### src/rtl/ex_mem_skid_stage.sv
// EX/MEM pipeline stage with valid/ready handshake, 2-entry skid buffer, flush,
// and memory lane decode (byte enables, store-data lane shift, misalignment).
module ex_mem_skid_stage #(
    parameter int XLEN   = 32,
    parameter int CTRL_W = 64,
    parameter int REG_W  = 5
) (
    input  logic              clk,
    input  logic              rst,
    input  logic              flush,
    input  logic              in_valid,
    output logic              in_ready,
    input  logic [CTRL_W-1:0] in_ctrl,
    input  logic [2:0]        in_funct3,
    input  logic              in_mem_read,
    input  logic              in_mem_write,
    input  logic [XLEN-1:0]   in_pc,
    input  logic [XLEN-1:0]   in_alu_res,
    input  logic [XLEN-1:0]   in_wdata,
    input  logic [XLEN-1:0]   in_u_imm,
    input  logic              in_br_en,
    input  logic [REG_W-1:0]  in_rd,
    output logic              out_valid,
    input  logic              out_ready,
    output logic [CTRL_W-1:0] out_ctrl,
    output logic [2:0]        out_funct3,
    output logic              out_mem_read,
    output logic              out_mem_write,
    output logic [XLEN-1:0]   out_pc,
    output logic              out_br_en,
    output logic [REG_W-1:0]  out_rd,
    output logic [XLEN-1:0]   out_alu_res,
    output logic [XLEN-1:0]   out_u_imm,
    output logic [XLEN-1:0]   out_addr_aligned,
    output logic [$clog2(XLEN/8)-1:0] out_bit_shift,
    output logic [XLEN/8-1:0] out_mem_byte_enable,
    output logic [XLEN-1:0]   out_wdata,
    output logic              out_misaligned
);
    localparam int NB    = XLEN / 8;
    localparam int OFF_W = $clog2(NB);

    typedef struct packed {
        logic [CTRL_W-1:0] ctrl;
        logic [2:0]        funct3;
        logic              mem_read;
        logic              mem_write;
        logic [XLEN-1:0]   pc;
        logic              br_en;
        logic [REG_W-1:0]  rd;
        logic [XLEN-1:0]   alu_res;
        logic [XLEN-1:0]   u_imm;
        logic [XLEN-1:0]   addr_aligned;
        logic [OFF_W-1:0]  bit_shift;
        logic [NB-1:0]     byte_enable;
        logic [XLEN-1:0]   wdata;
        logic              misaligned;
    } entry_t;

    typedef enum logic [1:0] {EMPTY, ONE, FULL} state_t;

    state_t state, state_nx;
    entry_t ent_p0, main_p1, skid_p1;
    logic   load_main_in, load_main_skid, load_skid;
    logic   in_fire, out_fire;

    logic [OFF_W-1:0] off;
    logic [OFF_W-1:0] lo_mask;
    logic [NB-1:0]    base_mask;
    logic             size_legal;

    // p0: combinational lane decode on the incoming entry
    always_comb begin
        off        = in_alu_res[OFF_W-1:0];
        base_mask  = NB'(1);
        lo_mask    = '0;
        size_legal = 1'b1;
        case (in_funct3[1:0])
            2'b00: begin base_mask = NB'(1);     lo_mask = '0;         end
            2'b01: begin base_mask = NB'(3);     lo_mask = OFF_W'(1);  end
            2'b10: begin base_mask = NB'(15);    lo_mask = OFF_W'(3);  end
            default: begin
                base_mask  = NB'(8'hFF);
                lo_mask    = OFF_W'(7);
                size_legal = (XLEN == 64);
            end
        endcase

        ent_p0              = '0;
        ent_p0.ctrl         = in_ctrl;
        ent_p0.funct3       = in_funct3;
        ent_p0.mem_read     = in_mem_read;
        ent_p0.mem_write    = in_mem_write;
        ent_p0.pc           = in_pc;
        ent_p0.br_en        = in_br_en;
        ent_p0.rd           = in_rd;
        ent_p0.alu_res      = in_alu_res;
        ent_p0.u_imm        = in_u_imm;
        ent_p0.addr_aligned = {in_alu_res[XLEN-1:OFF_W], OFF_W'(0)};
        ent_p0.bit_shift    = off;
        ent_p0.wdata        = in_mem_write ? (in_wdata << {off, 3'b000}) : in_wdata;

        if (!(in_mem_read || in_mem_write)) begin
            ent_p0.byte_enable = '1;
            ent_p0.misaligned  = 1'b0;
        end else if (size_legal && ((off & lo_mask) == '0)) begin
            ent_p0.byte_enable = base_mask << off;
            ent_p0.misaligned  = 1'b0;
        end else begin
            ent_p0.byte_enable = '0;
            ent_p0.misaligned  = 1'b1;
        end
    end

    assign in_ready  = (state != FULL);
    assign out_valid = (state != EMPTY);
    assign in_fire   = in_valid && in_ready;
    assign out_fire  = out_valid && out_ready;

    always_comb begin
        state_nx       = state;
        load_main_in   = 1'b0;
        load_main_skid = 1'b0;
        load_skid      = 1'b0;
        if (flush) begin
            state_nx = EMPTY;
        end else begin
            case (state)
                EMPTY: if (in_fire) begin
                    state_nx     = ONE;
                    load_main_in = 1'b1;
                end
                ONE: begin
                    if (in_fire && out_fire) begin
                        load_main_in = 1'b1;
                    end else if (in_fire) begin
                        state_nx  = FULL;
                        load_skid = 1'b1;
                    end else if (out_fire) begin
                        state_nx = EMPTY;
                    end
                end
                FULL: if (out_fire) begin
                    state_nx       = ONE;
                    load_main_skid = 1'b1;
                end
                default: state_nx = EMPTY;
            endcase
        end
    end

    // p1: main (output) register and skid register
    always_ff @(posedge clk) begin
        if (rst) begin
            state   <= EMPTY;
            main_p1 <= '0;
            skid_p1 <= '0;
        end else begin
            state <= state_nx;
            if (load_main_in)
                main_p1 <= ent_p0;
            else if (load_main_skid)
                main_p1 <= skid_p1;
            if (load_skid)
                skid_p1 <= ent_p0;
        end
    end

    assign out_ctrl            = main_p1.ctrl;
    assign out_funct3          = main_p1.funct3;
    assign out_mem_read        = main_p1.mem_read;
    assign out_mem_write       = main_p1.mem_write;
    assign out_pc              = main_p1.pc;
    assign out_br_en           = main_p1.br_en;
    assign out_rd              = main_p1.rd;
    assign out_alu_res         = main_p1.alu_res;
    assign out_u_imm           = main_p1.u_imm;
    assign out_addr_aligned    = main_p1.addr_aligned;
    assign out_bit_shift       = main_p1.bit_shift;
    assign out_mem_byte_enable = main_p1.byte_enable;
    assign out_wdata           = main_p1.wdata;
    assign out_misaligned      = main_p1.misaligned;

endmodule
### config.mk
export PLATFORM = asap7
export DESIGN_NAME = ex_mem_skid_stage
export DESIGN_NICKNAME = d
export VERILOG_FILES = /design/src/rtl/ex_mem_skid_stage.sv
export SDC_FILE = /design/constraint.sdc
export NUM_CORES = 1
export LEC_CHECK = 0
export BUFFER_PORTS_ARGS = -buffer_cell BUFx4_ASAP7_75t_R
export CORE_AREA = 1 1 25.1 25.3
export CORNER = WC
export DETAILED_ROUTE_END_ITERATION = 16
export DIE_AREA = 0 0 26.1 26.3
export GPL_ROUTABILITY_DRIVEN = 1
export HOLD_SLACK_MARGIN = 5.0
export PLACE_DENSITY = 0.78
export RECOVER_POWER = 50
export SLEW_MARGIN = 5
export SYNTH_ARGS = -nofsm -noshare
export SYNTH_HDL_FRONTEND = slang
export SYNTH_SLANG_ARGS = --single-unit
### constraint.sdc
# times in ps, capacitances in fF
create_clock -name clk -period 430 [get_ports clk]
set_clock_uncertainty 15 [all_clocks]
set_input_delay 64.5 -clock clk [delete_from_list [all_inputs] [get_ports clk]]
set_output_delay 64.5 -clock clk [all_outputs]
set_load 2 [all_outputs]
==> reports/qor.json <==
{
  "pwr": {
    "post-layout-total-power_mw": 1.982,
    "peakVddDrop_uv": 2817,
    "leakage_nw": 5426,
    "power.density_nw_per_um2": 5534
  },
  "logic_synthesis": {
    "synthAdderAreaFrac": 0,
    "simple_logic_cell_fraction_of_the_synthesized_area": 0.1345,
    "synthDominantCellAreaShare": 0.4180,
    "synth-async-reset-ratio": 0,
    "synth.lib_cells_used.distinct": 30,
    "mapped_avg_cell_area_sq_um": 0.1224,
    "yosysTopAreaCell": "DFFHQNx1_ASAP7_75t_R",
    "synth.cell_area_sq_um": 291.6,
    "synthFlopType": "DFFHQNx1_ASAP7_75t_R",
    "synth_xor_area_frac": 0.0005500,
    "dominant_combinational_cell_family_by_area_after_synthesis": "compound AO/OA/AOI/OAI gates",
    "ys_warn_count": 1,
    "synth-seq-area-share": 0.4180,
    "share_of_the_synthesized_area_in_compound_gates_ao_oa_aoi_oai": 0.2797,
    "synth-seq-cells": 418,
    "synth_most_common_cell": "DFFHQNx1_ASAP7_75t_R",
    "post_synth_inst_count": 2382,
    "synth_area_leaders": "DFFHQNx1_ASAP7_75t_R 42%, BUFx2_ASAP7_75t_R 9.2%, AO22x1_ASAP7_75t_R 8.0%",
    "ys_top_cells_by_count": "418 x DFFHQNx1_ASAP7_75t_R, 415 x INVx1_ASAP7_75t_R, 367 x BUFx2_ASAP7_75t_R, 186 x OA21x2_ASAP7_75t_R, 185 x AND3x1_ASAP7_75t_R"
  },
  "layout": {
    "fin_cells": 3013,
    "antenna_cells": 0,
    "fillerInstances": 2650,
    "multiInputGateArea_sq_um": 121.2,
    "num-nets-final": 3027,
    "drive_above_1_share": 0.5037,
    "area_growth_pct": 22.83,
    "ff_latch_area_sq_um": 121.9
  },
  "timing": {
    "slew_headroom": 0.2460,
    "setup-violations-final": 101,
    "max_freq_mhz": 2271,
    "finalCriticalPeriod_ps": 440.2,
    "worst_slew_pin_slew_ps": 241.3,
    "maxSlewViolCount": 0,
    "timing.final.hold_violations": 0,
    "post-route-worst-setup-slack_ps": -10.25,
    "grt_setup_unrepaired": "yes",
    "post-route-period-util": 1.024
  },
  "cts": {
    "clock_latency_ps": 138,
    "tritoncts": "done",
    "cts-root-buf": "BUFx8_ASAP7_75t_R",
    "ctsHtreeMaxLevel": 1,
    "clock_sinks": 418,
    "cts_max_path_buffers": 3,
    "clkSlewWorstSetupHoldPaths_ps": 25,
    "numCtsBuffers": 24
  },
  "placed_design": {
    "placement.setup.worst_slack_ps": 3.495,
    "numPlacedInstances": 2721,
    "portBuffers": 449,
    "finalWeightedCongestion": 0.5784,
    "dp_hpwl_um": 4882
  },
  "critical_path": {
    "worstSetupStartpointType": "flip-flop",
    "crit_path_start": "state[1]$_SDFFE_PP0P_",
    "critPathKind": "flip-flop to flip-flop",
    "worstPathCellList": "INVx1 -> BUFx2 -> AND4x2 -> BUFx12f -> BUFx6f -> AO22x1 -> OA21x2",
    "r2r_cells": 7,
    "worst-path-stages": 7,
    "worst_ep_arrival_time_ps": 540,
    "worst_setup_path_endpoint": "out_u_imm[19]$_SDFFE_PP0P_",
    "r2r-start": "state[1]$_SDFFE_PP0P_",
    "cp_data_required_time_ps": 530,
    "timing.critical_path.max_delay_family": "buffers and inverters",
    "critical_path_buf_inv_count": 4,
    "slowest_delay_ps": 98,
    "critical_path.reg2reg.endpoint": "out_u_imm[19]$_SDFFE_PP0P_",
    "timing.critical_path.fanout_max": 25,
    "crit_path_capture_type": "flip-flop",
    "worst-r2r-setup-slack_ps": -10,
    "slowest_stage": "DFFHQNx1_ASAP7_75t_R"
  },
  "worst_hold_path": {
    "hold_path.class": "input port to flip-flop"
  },
  "die": {
    "die_x_um": 26.10,
    "starting_density_of_the_core": 0.5050,
    "die_h_um": 26.30,
    "rows": 89,
    "die_area_sq_um": 686.4,
    "design.core.area_sq_um": 577.4,
    "design.portCount": 452
  },
  "detailed_routing": {
    "drt_iter0_drc": 595,
    "detailedRoute.firstPassIterationCount": 4,
    "wire_per_inst_um": 2.361,
    "routed_via_density": 7.455,
    "totalWireLength_um": 7114,
    "route.detailed.drc": 0,
    "dr_total_vias": 22462,
    "drt.antenna.violating_nets": 0
  },
  "grt": {
    "grt_pass1_vias": 20979,
    "pin_count_of_the_biggest_net_entering_global_routing": 57,
    "grt_overflow_total": 0,
    "grt_first_pass_wirelength_um": 10800,
    "groute.usage.overall": 0.1183
  },
  "job": {
    "max_cap_viol": 0
  },
  "status": {
    "violations": "setup timing",
    "run_status": "complete, but fails checks"
  }
}
## per-stage QoR
step                setup TNS, ps  hold WS, ps  utilization  instance area, sq um
floorplan                       0        59.62            -                 291.6
global route                -2514        5.136       0.6203                 358.2
CTS                       -0.4051        5.179       0.6109                 352.8
finish                     -343.7        11.97       0.6203                 358.2
global placement                0        63.62       0.5627                 324.9
detailed placement              0        64.17       0.5627                 324.9
## worst reg2reg max path, delay by kind of cell, from the launching register on
kind | cells | stage delay (ps)
AO/OA/AOI/OAI | 2 | 78
buffers and inverters | 4 | 153
flip-flops | 1 | 98
AND/OR/NAND/NOR | 1 | 73
## kinds of logic after synthesis
| group | count (synthesis) |
|---|---|
| simple gates | 447 |
| buf+inv | 817 |
| flops | 418 |
| xor+xnor | 1 |
| other cells | 1 |
| compound gates | 698 |
## metal layers
metal  part of all wire  GRT usage  wire length [um]
M7              0.00042   0.001530                 3
M6                    0          0                 0
M5                0.042    0.03238               298
M4                 0.12    0.02882               858
M3                 0.49     0.2472              3509
M2                 0.34     0.2655              2443
## worst min-delay path by stage
stage,from,end,depth (start not counted)
floorplan,out_ready,state[1]$_SDFFE_PP0P_,2
CTS,in_funct3[0],skid_p1[175]$_SDFFE_PP0P_,3
detailed placement,out_alu_res[0]$_SDFFE_PP0P_,out_alu_res[0]$_SDFFE_PP0P_,1
global route,in_wdata[15],skid_p1[16]$_SDFFE_PP0P_,3
finish,rst,out_alu_res[24]$_SDFFE_PP0P_,3
global placement,out_misaligned$_SDFFE_PP0P_,out_misaligned$_SDFFE_PP0P_,1
## final cells by class
| class | instances | share of cell area |
|---|---|---|
| multi-input combinational | 1146 | 0.3384 |
| timing repair buffer | 812 | 0.2259 |
| clock inverter | 4 | 0.001588 |
| tap | 178 | 0.01449 |
| tie | 2 | 0.0002442 |
| sequential | 418 | 0.3403 |
| clock buffer | 38 | 0.02821 |
| inverter | 415 | 0.05080 |
## cell usage in the layout (no fill, tap or decap), drive strengths merged
master | synthesis | routed
INV | 415 | 418
AOI22 | 7 | 7
XNOR2 | 1 | 1
AOI21 | 47 | 47
OA21 | 186 | 186
TIELO | 1 | 2
OA222 | 2 | 2
AO221 | 26 | 26
CKINVDC | 0 | 1
BUF | 402 | 850
OR4 | 4 | 4
DFFHQN | 418 | 418
OA22 | 3 | 3
OR2 | 170 | 170
AOI211 | 3 | 3
AO32 | 10 | 10
NOR2 | 12 | 12
AND2 | 24 | 24
AO22 | 177 | 177
OAI22 | 2 | 2
AO33 | 6 | 6
AO21 | 45 | 45
AND4 | 4 | 4
NAND2 | 32 | 32
OA211 | 175 | 175
OAI21 | 9 | 9
OR3 | 16 | 16
AND3 | 185 | 185
## registers in the layout (all words and copies together), names as in the netlist
signal	count
out_rd	5
state	2
out_alu_res	32
out_wdata	32
out_funct3	3
out_mem_byte_enable	4
out_mem_read	1
out_mem_write	1
out_ctrl	64
out_misaligned	1
skid_p1	208
out_u_imm	32
out_br_en	1
out_pc	32
## report_power, final
group          switching [mW]  internal, mW
combinational           0.136         0.173
sequential             0.0103         0.949
clock                   0.317         0.391
total                   0.464          1.51
## timing repair
action,CTS,global route
setup buffers,5,10
gates cloned,0,8
setup endpoints to repair,14,363
pin swaps,2,33
hold buffers,225,2
resized for setup,9,70
hold endpoints to repair,390,2
No activity file was read; power rests on OpenSTA's default activity.
